`src/rtl/regfile_write_scheduler.sv`:
```
// Register-file write-port scheduler: zeroing sweep after reset, then a
// round-robin valid/ready grant among NumReq writeback sources.
module regfile_write_scheduler #(
  parameter int DataSz        = 32,
  parameter int NumReq        = 3,
  parameter int num_registers = 32
) (
  input  logic                            CLK,
  input  logic                            RESET,
  input  logic [NumReq-1:0]               req_valid,
  input  logic [5*NumReq-1:0]             req_select,
  input  logic [(DataSz+1)*NumReq-1:0]    req_data,
  output logic [NumReq-1:0]               req_ready,
  output logic                            out_write_enable,
  output logic [4:0]                      out_write_register_select,
  output logic [DataSz:0]                 out_write_data,
  output logic                            out_init_done
);

  localparam int RrW = $clog2(NumReq);

  localparam logic [0:0] ST_INIT = 1'b0;
  localparam logic [0:0] ST_RUN  = 1'b1;

  localparam logic [4:0]     LastIdx = 5'(num_registers - 1);
  localparam logic [RrW-1:0] LastReq = RrW'(NumReq - 1);

  logic [0:0]      r_state;
  logic [4:0]      r_idx;
  logic [RrW-1:0]  r_rr;
  logic            r_we;
  logic [4:0]      r_sel;
  logic [DataSz:0] r_data;
  logic            r_init_done;

  logic [NumReq-1:0] w_grant;
  logic              w_found;
  logic [RrW-1:0]    w_gidx;
  int                w_cand;
  logic [4:0]        w_sel;
  logic [DataSz:0]   w_data;
  logic [RrW-1:0]    w_rr_next;

  // First valid requester at or above rr, wrapping; nothing is granted in INIT.
  always_comb begin
    w_grant = '0;
    w_found = 1'b0;
    w_gidx  = '0;
    w_cand  = 0;
    for (int k = 0; k < NumReq; k++) begin
      w_cand = int'(r_rr) + k;
      if (w_cand >= NumReq) w_cand = w_cand - NumReq;
      if (r_state == ST_RUN && !w_found && req_valid[w_cand]) begin
        w_found         = 1'b1;
        w_gidx          = RrW'(w_cand);
        w_grant[w_cand] = 1'b1;
      end
    end
  end

  always_comb begin
    w_sel     = req_select[5*int'(w_gidx) +: 5];
    w_data    = req_data[(DataSz+1)*int'(w_gidx) +: (DataSz+1)];
    w_rr_next = (w_gidx == LastReq) ? '0 : w_gidx + RrW'(1);
  end

  always_ff @(posedge CLK or posedge RESET) begin
    if (RESET) begin
      r_state     <= ST_INIT;
      r_idx       <= '0;
      r_rr        <= '0;
      r_we        <= 1'b0;
      r_sel       <= '0;
      r_data      <= '0;
      r_init_done <= 1'b0;
    end else begin
      case (r_state)
        ST_INIT: begin
          r_we   <= 1'b1;
          r_sel  <= r_idx;
          r_data <= '0;
          r_idx  <= r_idx + 5'd1;
          if (r_idx == LastIdx) begin
            r_state     <= ST_RUN;
            r_init_done <= 1'b1;
          end
        end
        default: begin
          if (w_found) begin
            // x0 writes complete the handshake but never reach the file
            r_we   <= (w_sel != 5'd0);
            r_sel  <= w_sel;
            r_data <= w_data;
            r_rr   <= w_rr_next;
          end else begin
            r_we <= 1'b0;
          end
        end
      endcase
    end
  end

  assign req_ready                 = w_grant;
  assign out_write_enable          = r_we;
  assign out_write_register_select = r_sel;
  assign out_write_data            = r_data;
  assign out_init_done             = r_init_done;

endmodule

```
`config.mk`:
```
export PLATFORM = asap7
export DESIGN_NAME = regfile_write_scheduler
export DESIGN_NICKNAME = d
export VERILOG_FILES = /design/src/rtl/regfile_write_scheduler.sv
export SDC_FILE = /design/constraint.sdc
export NUM_CORES = 1
export LEC_CHECK = 0
export BUFFER_PORTS_ARGS = -buffer_cell BUFx3_ASAP7_75t_R
export CAP_MARGIN = 20
export CORE_AREA = 1 1 9.4 12.9
export CORNER = BC
export CTS_BUF_LIST = BUFx4_ASAP7_75t_R BUFx8_ASAP7_75t_R
export DETAILED_ROUTE_END_ITERATION = 10
export DIE_AREA = 0 0 10.4 13.9
export GPL_ROUTABILITY_DRIVEN = 0
export HOLD_SLACK_MARGIN = 6.0
export PLACE_DENSITY = 0.82
export REMOVE_ABC_BUFFERS = 1
export SYNTH_ARGS = -nofsm -noshare
export SYNTH_HDL_FRONTEND = slang
export SYNTH_SLANG_ARGS = --single-unit
export TNS_END_PERCENT = 5
```
`constraint.sdc`:
```
# times in ps, capacitances in fF
create_clock -name CLK -period 225 [get_ports CLK]
set_input_delay 33.75 -clock CLK [delete_from_list [all_inputs] [get_ports CLK]]
set_output_delay 33.75 -clock CLK [all_outputs]
set_load 1 [all_outputs]
```
# Word level (Yosys, flattened, before mapping)
# Index checks and enable logic that the tools add are counted.
dict set report classes {
  add_sub_neg 7
  multipliers 2
  magnitude_cmp 9
  n_eq_ne 3
  shift 2
  muxes 36
  bitwise 3
  reduce_logical 13
}
# op n
set ops {}
lappend ops {{$shiftx A99 B9 Y33} 1}
lappend ops {{$ge A32 B1 Y1 const B} 3}
lappend ops {{$lt A32 B4 Y1 const B} 3}
lappend ops {{$mux W32} 3}
lappend ops {{$mux W33} 2}
lappend ops {{$mux W1} 16}
lappend ops {{$shiftx A15 B6 Y5} 1}
lappend ops {{$mux W5} 2}
lappend ops {{$mux W3} 3}
lappend ops {{$logic_and A1 B1 Y1} 8}
lappend ops {{$mul A6 B2 Y8 const A} 1}
lappend ops {{$mux W2} 4}
lappend ops {{$sub A3 B2 Y4 const B} 2}
lappend ops {{$bmux W1 S2} 3}
lappend ops {{$demux W1 S2} 3}
lappend ops {{$ge A3 B2 Y1 const B} 2}
lappend ops {{$or A3 B3 Y3} 2}
lappend ops {{$add A5 B1 Y5 const B} 1}
lappend ops {{$eq A5 B5 Y1 const B} 1}
lappend ops {{$mul A3 B2 Y5 const A} 1}
lappend ops {{$reduce_bool A5 Y1} 1}
lappend ops {{$reduce_and A2 Y1} 2}
lappend ops {{$add A2 B1 Y3 const B} 1}
lappend ops {{$add A2 B2 Y3 const B} 1}
lappend ops {{other kinds (7)} 8}
dict set report totals {
  ff_bits 48
  in_bits 119
  out_inout_bits 43
  wordCells 82
}

# Depth between registers and ports, before layout
# Gate-level depths: netlist of run 1.
dict set report logic_depth {
  ltp_word 20
  mapped_depth 9
  ltp_nobuf 7
}

# Worst setup path after synthesis of run 1
# Ideal clock, no wire load.
dict set report synth_path {
  path_type {reg2reg}
  from {register r_state}
  to {register r_data[5], in the netlist out_write_data[5]}
  setup_ps 14.7
  t_arrival_ps 189.3
  t_required_ps 210.3
  slack_ps 21.1
  stages_incl_launch_ff 9
  n_path_buf 2
  synth_period_minus_slack_ps 203.9
  cell_sequence {DFFASRHQNx1 INVx1 AND3x1 BUFx3 BUFx2 AND3x1 AO21x1 AO21x1 OA21x2}
}
dict set report synth_via {
  elab_chain_len 14
  elab_cells_between_ends 18
  cone_classes {1 x mul; 1 x eq/ne; 1 x shift; 8 x mux; 7 x reduce/logical}
}
# element line
set synth_lines {}
lappend synth_lines {{start, declared} 28} ;# logic [0:0] r_state;
lappend synth_lines {{start signal, assigned} 69} ;# r_state <= ST_INIT;
lappend synth_lines {{start signal, assigned} 84} ;# r_state <= ST_RUN;
lappend synth_lines {{$logic_and A1 B1 Y1} 53} ;# if (r_state == ST_RUN && !w_found && req_valid[w_cand]) begin
lappend synth_lines {{$mux W1} 53}
lappend synth_lines {{$logic_not A1 Y1} 53}
lappend synth_lines {{$logic_and A1 B1 Y1 (2 in a row)} 53}
lappend synth_lines {{$mux W1} 53}
lappend synth_lines {{$logic_not A1 Y1} 53}
lappend synth_lines {{$logic_and A1 B1 Y1 (2 in a row)} 53}
lappend synth_lines {{$mux W2} 53}
lappend synth_lines {{$mul A6 B2 Y8} 63} ;# w_data = req_data[(DataSz+1)*int'(w_gidx) +: (DataSz+1)];
lappend synth_lines {{$shiftx A99 B9 Y33} 63}
lappend synth_lines {{$mux W33} 89} ;# if (w_found) begin
lappend synth_lines {{$mux W33} 77} ;# case (r_state)
lappend synth_lines {{end signal, assigned} 93} ;# r_data <= w_data;
lappend synth_lines {{end, declared} 33} ;# logic [DataSz:0] r_data;
# Several ways; a longest one is shown, not always the timed one. The select of a mux whose other input is x is not followed.
# A chain may end at the register's enable or synchronous reset.

# Final worst setup path of run 1
dict set report layout_path {
  from {register r_rr[0]}
  to {output req_ready[0]}
}
dict set report layout_via {
  elab_chain_len 15
  elab_cells_between_ends 49
  cone_classes {5 x add/sub; 9 x order compare; 23 x mux; 2 x bitwise; 10 x reduce/logical}
}
# element line
set layout_lines {}
lappend layout_lines {{start, declared} 30} ;# logic [RrW-1:0] r_rr;
lappend layout_lines {{start signal, assigned} 94} ;# r_rr <= w_rr_next;
lappend layout_lines {{parallel branches: the longest is 14 deep, another holds $ge A32 B1 Y1} -}
lappend layout_lines {{$mux W3 (*)} 53}
lappend layout_lines {{end, declared} 13} ;# output logic [NumReq-1:0] req_ready,
# Every way passes the cells marked *. The select of a mux whose other input is x is not followed.

==> metrics.md, run 1 <==
| Metric | Value |
|---|---|
| CP Max Fanout | `4` |
| Sequential share of the synthesized area | `38.3%` |
| Num rows | `43` |
| Largest cells by area after synthesis | `DFFASRHQNx1 38%, AO21x1 19%, OA21x2 7.7%` |
| Seq cells post-synth | `48` |
| Die footprint | `145 µm²` |
| Register share of total power | `33.3%` |
| Clk sinks | `48` |
| Clock Power Share | `17.8%` |
| Die width | `10.4 µm` |
| Setup violations, final | `3` |
| IO Port Bufs | `161` |
| Tcrit/Tclk final | `103%` |
| Cell variety after synth | `28` |
| Crit-path max cell delay | `53 ps` |
| RSZ-0062 raised after global routing | `yes` |
| Clock Latency Late Sink | `44 ps` |
| Combinational fraction of design power | `48.9%` |
| YS warnings | `1` |
| Vias in the first global route | `4408` |
| 1st-iter DRT viols | `52` |
| WL/cell | `1.88 µm` |
| CP max-delay cell | `DFFASRHQNx1` |
| Routed wl M4 | `162 µm` |
| Routed WL | `1.31 mm` |
| Syn Inst Count | `393` |
| DIE HEIGHT | `13.9 µm` |
| Worst-Margin Slew | `122 ps` |
| Net switching power | `338 µW` |
| Most frequent cells in the layout | `183 x BUFx3, 105 x AO21x1, 49 x INVx1` |
| Crit-path cells | `INVx1 > OA21x2 > AO21x2 > BUFx12f > AND3x4 > BUFx6f` |
| Wire length on M3 | `679 µm` |
| Status | `complete, but fails checks` |
| Total global routing overflow | `0` |
| WP data required | `191 ps` |
| Placed cells | `669` |
| Post-Syn Area per Cell | `0.121 µm²` |
| Pwr/cell area | `15400 nW/µm²` |
| Detailed placer's ending HPWL | `968 µm` |
| Ant diodes | `0` |
| Max cap viols | `0` |
| # hold bufs at CTS | `0` |
| CP Launch Type | `flop` |
| Highest Clock Rate | `4330 MHz` |
| Core Util, Final | `70.6%` |
| Core area | `97.2 µm²` |
| Hold Fails Final Rpt | `0` |
| Fraction of layout cells with a size suffix above 1 | `48.1%` |
| Top cell type's share of synthesized area | `38.3%` |
| Setup Skew | `3.05 ps` |
| Failing checks | `setup timing` |
| Worst Hold Class | `primary input to asynchronous set/reset pin` |
| Residual DRC | `0` |
| Via-per-instance ratio | `6.28` |
| P_leak | `39.3 nW` |
| Worst-case clock buffer depth | `2` |
| WP data arrival | `197 ps` |
| Largest net degree at the start of global routing | `49` |
| Initial core utilization | `48.9%` |
| Largest area contributor in the netlist | `DFFASRHQNx1` |
| First-pass GRT wire length | `2.03 mm` |
| Most common cell after layout, fill and taps aside | `BUFx3` |
| Reg clk slew, reported paths | `22 ps` |
| Antenna viol nets, final | `0` |
| Synthesized area | `47.5 µm²` |
| Worst Setup End Kind | `output pin` |
| I/O pins | `162` |
| First drt pass iteration count | `4` |
| Worst Slack Setup Final | `-6.18 ps` |
| Clock buffer count from CTS | `5` |
| CTS root buf | `BUFx4` |
| Layout Nets | `727` |
| H-tree depth | `2` |
| CTS tree | `done` |
| Wl on M2 | `355 µm` |
| Worst path buffer plus inverter count | `3` |
| Top cell family by delay on the critical path | `flip-flops` |
| Post-route minimum period | `231 ps` |
| GRT Util Overall | `11.0%` |
| Sw Ratio | `32.0%` |
| Area growth, synth to finish | `44.5%` |
| Max-slew headroom | `61.9%` |
| Final non-filler cell total | `695` |
| Slew Viols, Final | `0` |
| Vias | `4366` |
| Worst vdd ir | `6.27 mV` |
| P_int | `719 µW` |
| Critical path class | `flop to output pin` |
==> per-stage QoR <==
stage	setup TNS, ps	setup slack (ps)	cell area (µm²)	hold slack (ps)	power, mW
global placement	0	15.8	65.2	36.9	0.833
CTS	-9.35	-5.14	68.2	13.6	1.05
floorplan	-8894	-218	47.0	35.9	0.649
finish	-9.59	-6.18	68.6	13.1	1.06
detailed placement	0	10.3	65.2	37.4	0.837
global route	-29.6	-12.6	68.6	13.4	1.09
==> cells in the mapped netlist, drive strengths merged <==
cell type,count
AO21,106
INV,51
DFFASRHQN,48
AND3,40
OA21,36
AND2,35
BUF,34
NAND2,8
AO221,6
OAI21,4
OR2,4
OR3,3
XNOR2,3
AND4,2
AOI21,2
NOR2,2
XOR2,2
AO22,1
OA211,1
OA22,1
OA31,1
OR4,1
OR5,1
TIEHI,1
==> power by group through the flow <==
| stage | clock network, mW | registers (mW) | logic (mW) |
|---|---|---|---|
| 3_5_place_dp | 0 | 0.360 | 0.477 |
| 4_1_cts | 0.190 | 0.352 | 0.510 |
| 6_report | 0.188 | 0.352 | 0.516 |
| 5_1_grt | 0.199 | 0.354 | 0.538 |
| 2_1_floorplan | 0 | 0.358 | 0.291 |
| 3_3_place_gp | 0 | 0.359 | 0.474 |
==> state kept, by name, summed over array words and instances (netlist names) <==
register	cells
out_init_done	1
out_write_data	33
out_write_enable	1
out_write_register_select	5
r_idx	5
r_rr	2
r_state	1
==> cells by family (layout without fill, tap and decap cells) <==
kind of cell	count (synthesis)	in the layout	share of synthesized area, %
flip-flops	48	48	38.3
AO/OA/AOI/OAI	158	158	31.9
AND/OR/NAND/NOR	96	96	17.8
buffers and inverters	85	254	10.2
other	1	48	0.0921
XOR/XNOR	5	5	1.69
==> worst register-to-register path: cells and delay by family (launching register included) <==
kind                   cells  stage delay (ps)
DFF                        1               48
AOI/OAI and AO/OA          3               55
buffers and inverters      4               65
and+or+nand+nor            2               39
==> timing repair <==
item	CTS	global route
pin swaps	4	1
gates resized for setup	24	0
endpoints found under the hold margin	0	0
endpoints found under the setup margin	3	3
cloned	3	0
setup buffers	10	5
==> layer usage <==
layer  up-vias  track usage (%)  share of wire (%)
M6           0                0                  0
M5           0             5.89                8.3
M4         104             4.30                 12
M1        1700                -                  -
M3         333             24.6                 52
M7           -                0                  0
M2        2229             18.9                 27
==> worst paths after layout <==
path | startpoint | cells past startpoint | slack [ps] | endpoint
setup / recovery | r_rr[0] | 6 | -6 | req_ready[0]
hold / removal | RESET | 3 | 13 | out_write_data[0]
setup reg to reg | r_rr[1] | 9 | 7 | out_write_data[10]
hold reg to reg | out_init_done | 1 | 37 | out_init_done
max in group asynchronous | RESET | 3 | 178 | out_write_data[31]
min in group CLK | req_select[14] | 4 | 16 | out_write_register_select[4]
==> area by class of cell <==
class	instances	area, µm²
fillers	563	28.6
multi-input cells	259	24.8
flip-flops and latches	48	18.2
repair buffers	195	17.9
well taps	86	2.51
inverters	51	2.29
tie cells	48	2.10
clock buffers	6	0.685
clock inverters	2	0.175
(Power assumes the default switching activity.)
==> run 2: changes to the inputs <==
Settings changed: CORE_AREA 1 1 9.4 12.9 to 1 1 11.8 16.2, DIE_AREA 0 0 10.4 13.9 to 0 0 12.8 17.2, PLACE_DENSITY 0.82 to 0.56.
Clock period 225 ps to 280 ps, I/O delays scaled along.
==> metrics.md, run 2 (same netlist as run 1, synthesis figures left out) <==
| Metric | Value |
|---|---|
| Die width | `12.8 µm` |
| RSZ-0062 raised after global routing | `no` |
| R2R setup slack | `62 ps` |
| Slew Viols, Final | `0` |
| Clock Power Share | `15.8%` |
| Combinational fraction of design power | `48.3%` |
| CTS root buf | `BUFx4` |
| Max cap viols | `0` |
| Status | `completed` |
| P_int | `534 µW` |
| Ant diodes | `0` |
| Area of placed instances | `65.6 µm²` |
| Largest net degree at the start of global routing | `49` |
| Setup Skew | `2.41 ps` |
| Hold_ws | `22.4 ps` |
| Most common cell after layout, fill and taps aside | `BUFx3` |
| Clock Latency Late Sink | `43 ps` |
| Worst-Margin Slew | `121 ps` |
| Sw Ratio | `32.2%` |
| Crit-path max cell delay | `52 ps` |
| Placed cells | `692` |
| Tcrit/Tclk final | `95.9%` |
| Highest Clock Rate | `3730 MHz` |
| Layout Nets | `706` |
| Antenna viol nets, final | `0` |
| CP Launch Type | `flop` |
| Num rows | `56` |
| Setup TNS | `0 ps` |
| Detailed placer's ending HPWL | `1.05 mm` |
| IO Port Bufs | `161` |
| WP data required | `238 ps` |
| 1st-iter DRT viols | `76` |
| CTS tree | `done` |
| DIE HEIGHT | `17.2 µm` |
| Max-slew headroom | `62.3%` |
| Vias | `4167` |
| Routed WL | `1.32 mm` |
| WL/cell | `1.90 µm` |
| First drt pass iteration count | `4` |
| Worst-case clock buffer depth | `2` |
| CP Max Fanout | `40` |
| Worst vdd ir | `3.40 mV` |
| Pwr/cell area | `11900 nW/µm²` |
| Core area | `162 µm²` |
| Total global routing overflow | `0` |
| Hold Fails Final Rpt | `0` |
| H-tree depth | `2` |
| Fraction of layout cells with a size suffix above 1 | `45.4%` |
| Residual DRC | `0` |
| Most frequent cells in the layout | `170 x BUFx3, 105 x AO21x1, 50 x INVx1` |
| Final non-filler cell total | `698` |
| Register share of total power | `35.9%` |
| Reg clk slew, reported paths | `19 ps` |
| Initial core utilization | `29.2%` |
| Setup violations, final | `0` |
| Net switching power | `254 µW` |
| Max reg flops | `33` |
| Worst Hold Class | `primary input to flop` |
| Area growth, synth to finish | `39.5%` |
| Clock buffer count from CTS | `5` |
| Via-per-instance ratio | `5.97` |
| Post-route minimum period | `268 ps` |
| Worst Setup End Kind | `output pin` |
| Critical path class | `flop to output pin` |
| GRT Util Overall | `7.19%` |
| Clk sinks | `48` |
| First-pass GRT wire length | `2.03 mm` |
| Crit-path cells | `INVx1 > OA21x2 > AO21x2 > BUFx4 > AND3x1 > BUFx3` |
| WP data arrival | `226 ps` |
| Fin area | `66.2 µm²` |
| Vias in the first global route | `4273` |
| Die footprint | `220 µm²` |
| # hold bufs at CTS | `0` |
| I/O pins | `162` |
| P_leak | `35.9 nW` |
| CP max-delay cell | `DFFASRHQNx1` |
[run 2: stage by stage]
stage | util [%] | power, mW | setup slack [ps]
3_5_place_dp | 40.4 | 0.673 | 45.2
5_1_grt | 40.8 | 0.818 | 1.43
6_report | 40.8 | 0.788 | 11.6
3_3_place_gp | 40.4 | 0.671 | 46.2
2_1_floorplan | - | 0.521 | -163
4_1_cts | 40.7 | 0.796 | 6.76
[run 2: routing by layer]
| metal | GRT usage, % | vias to the layer above | wire length (µm) |
|---|---|---|---|
| M6 | 0 | 0 | 0 |
| M5 | 4.53 | 0 | 118 |
| M2 | 13.0 | 2162 | 426 |
| M3 | 15.2 | 249 | 668 |
| M1 | - | 1656 | - |
| M7 | 0 | - | 0 |
| M4 | 2.43 | 100 | 111 |
[run 2: area by class of cell]
type | count | area (µm²)
Fill cell | 928 | 96.2
Multi-Input combinational cell | 259 | 24.4
Sequential cell | 48 | 18.2
Timing Repair Buffer | 174 | 15.4
Tap cell | 112 | 3.27
Inverter | 51 | 2.25
Tie cell | 48 | 2.10
Clock buffer | 5 | 0.510
Clock inverter | 1 | 0.0729
[run 2: repair_timing]
item                                    CTS  global route
endpoints found under the hold margin     0             0
gates resized for setup                   0             2
endpoints found under the setup margin    0             1
setup buffers                             0             0
[run 2: path summary, 6_finish.rpt]
check                                from                           end  cells past startpoint
setup / recovery                  r_rr[0]                  req_ready[0]                      6
hold / removal             req_select[14]  out_write_register_select[4]                      4
setup reg to reg                  r_rr[0]            out_write_data[28]                      8
hold reg to reg             out_init_done                 out_init_done                      1
max in group asynchronous           RESET                       r_rr[0]                      3
min in group asynchronous           RESET             out_write_data[1]                      3
[run 2: worst max-delay path, delay by kind of cell, from the launching register on]
family                 cells  cell delay (ps)
AO/OA/AOI/OAI              2               34
buffers and inverters      3               65
flip-flops                 1               52
AND/OR/NAND/NOR            1               29
[run 2: power groups by stage]
stage | sequential [mW] | clock (mW) | combinational, mW
after floorplan | 0.288 | 0 | 0.233
after global placement | 0.289 | 0 | 0.382
after detailed placement | 0.290 | 0 | 0.384
after CTS | 0.283 | 0.128 | 0.385
after global routing | 0.284 | 0.133 | 0.400
final | 0.283 | 0.125 | 0.380
==> run 3: changes to the inputs <==
Settings changed: GPL_TIMING_DRIVEN set to 0.
==> metrics.md, run 3 (same netlist as run 1, synthesis figures left out) <==
| Metric | Value |
|---|---|
| Residual DRC | `0` |
| Die width | `12.8 µm` |
| Total global routing overflow | `0` |
| Clock buffer count from CTS | `5` |
| Setup Skew | `2.42 ps` |
| Dpl ws | `-279 ps` |
| Post-route minimum period | `276 ps` |
| Worst vdd ir | `3.80 mV` |
| CTS root buf | `BUFx4` |
| Worst-Margin Slew | `200 ps` |
| Antenna viol nets, final | `0` |
| R2R setup slack | `11 ps` |
| Max reg flops | `33` |
| Wl on M2 | `512 µm` |
| Tcrit/Tclk final | `98.5%` |
| RSZ-0062 raised after global routing | `no` |
| Max cap viols | `0` |
| I/O pins | `162` |
| Fin area | `67.3 µm²` |
| Vias in the first global route | `4439` |
| Total power | `834 µW` |
| Clock Latency Late Sink | `43 ps` |
| R2R depth | `6` |
| Worst Hold Class | `primary input to asynchronous set/reset pin` |
| Hold Fails Final Rpt | `0` |
| WP data arrival | `234 ps` |
| Max-slew headroom | `37.4%` |
| Worst-case clock buffer depth | `2` |
| Routed WL | `1.51 mm` |
| Via-per-instance ratio | `6.16` |
| Worst Slack Setup Final | `4.15 ps` |
| Core area | `162 µm²` |
| Vias | `4330` |
| Reg clk slew, reported paths | `21 ps` |
| Die footprint | `220 µm²` |
| GRT Util Overall | `8.34%` |
| Ant diodes | `0` |
| Highest Clock Rate | `3630 MHz` |
| CP Max Fanout | `22` |
| P_leak | `36.9 nW` |
| DIE HEIGHT | `17.2 µm` |
| CTS tree | `done` |
| CP max-delay cell | `DFFASRHQNx1` |
| Fraction of layout cells with a size suffix above 1 | `45.7%` |
| WL/cell | `2.15 µm` |
| # hold bufs at CTS | `0` |
| WP data required | `238 ps` |
| Pwr/cell area | `12400 nW/µm²` |
| Status | `completed` |
| Routed wl M4 | `111 µm` |
| Most frequent cells in the layout | `167 x BUFx3, 107 x AO21x1, 49 x INVx1` |
| First drt pass iteration count | `3` |
| Setup violations, final | `0` |
| Worst Setup End Kind | `output pin` |
| Detailed placer's ending HPWL | `958 µm` |
| H-tree depth | `2` |
| Wire length on M3 | `771 µm` |
| Crit-path max cell delay | `58 ps` |
| CP Launch Type | `flop` |
| Slew Viols, Final | `0` |
| IO Port Bufs | `161` |
| Uppermost layer routed | `M5` |
| Area growth, synth to finish | `41.8%` |
| First-pass GRT wire length | `2.28 mm` |
| Num rows | `56` |
| Crit-path cells | `INVx5 > AND3x4 > NAND2x2 > AND3x1 > BUFx3` |
| Critical path class | `flop to output pin` |
| Area of placed instances | `64.8 µm²` |
| Clk sinks | `48` |
| Largest net degree at the start of global routing | `40` |
| Most common cell after layout, fill and taps aside | `BUFx3` |
| Initial core utilization | `29.2%` |
| 1st-iter DRT viols | `67` |
| Layout Nets | `709` |
==> run 3: cell count changes in the layout (fill, tap and decap cells not counted) <==
cell / before / now
NAND2x2: 0 / 3
OA21x2: 36 / 37
BUFx6f: 3 / 0
INVx1: 50 / 49
BUFx3: 170 / 167
INVx5: 0 / 2
BUFx4: 6 / 7
AND3x4: 0 / 1
AO21x1: 105 / 107
INVx3: 1 / 0
BUFx12f: 0 / 2
BUFx8: 0 / 1
==> run 3: layout make-up <==
type	count	area [µm²]
Inverter	51	2.35
Timing Repair inverter	1	0.0583
Multi-Input combinational cell	266	25.4
Clock buffer	8	0.889
Sequential cell	48	18.2
Timing Repair Buffer	169	15.1
Tap cell	112	3.27
Tie cell	48	2.10
Fill cell	915	95.1
==> run 3: repair_timing <==
item | in CTS | in global routing
resized for setup | 12 | 0
setup buffers | 5 | 1
gates cloned | 8 | 0
endpoints found under the setup margin | 44 | 21
pin swaps | 3 | 1
==> run 3: worst paths after layout <==
| check | to | startpoint |
|---|---|---|
| worst max-delay path | req_ready[0] | r_state |
| worst min-delay path | out_write_data[1] | RESET |
| worst max register to register | out_write_data[29] | r_state |
| worst min register to register | out_init_done | out_init_done |
| max in group asynchronous | r_rr[1] | RESET |
| min in group CLK | out_write_register_select[4] | req_select[14] |
==> run 3: per-layer routing <==
layer | global-route usage [%] | vias up
M1 | - | 1675
M2 | 15.7 | 2296
M3 | 18.1 | 259
M4 | 2.65 | 100
M5 | 4.02 | 0
M6 | 0 | 0
M7 | 0 | -
==> run 3: power by group <==
part	switching [mW]	internal (mW)
clock	0.0818	0.0758
sequential	0.0151	0.267
combinational	0.170	0.224
total	0.267	0.567
==> run 3: stage by stage <==
step,hold WS [ps],util (%),std cells,setup TNS [ps]
finish,11.6,41.4,703,0
global route,10.6,41.4,703,0
CTS,11.1,41.4,702,0
detailed placement,37.9,39.9,681,-11303
global placement,37.3,39.6,679,-11131
floorplan,35.9,-,406,-6499
==> run 3: worst max-delay path: cells and delay by family (launching register included) <==
kind	cells	cell delay, ps
simple gates	3	81
flops	1	58
buf+inv	2	34
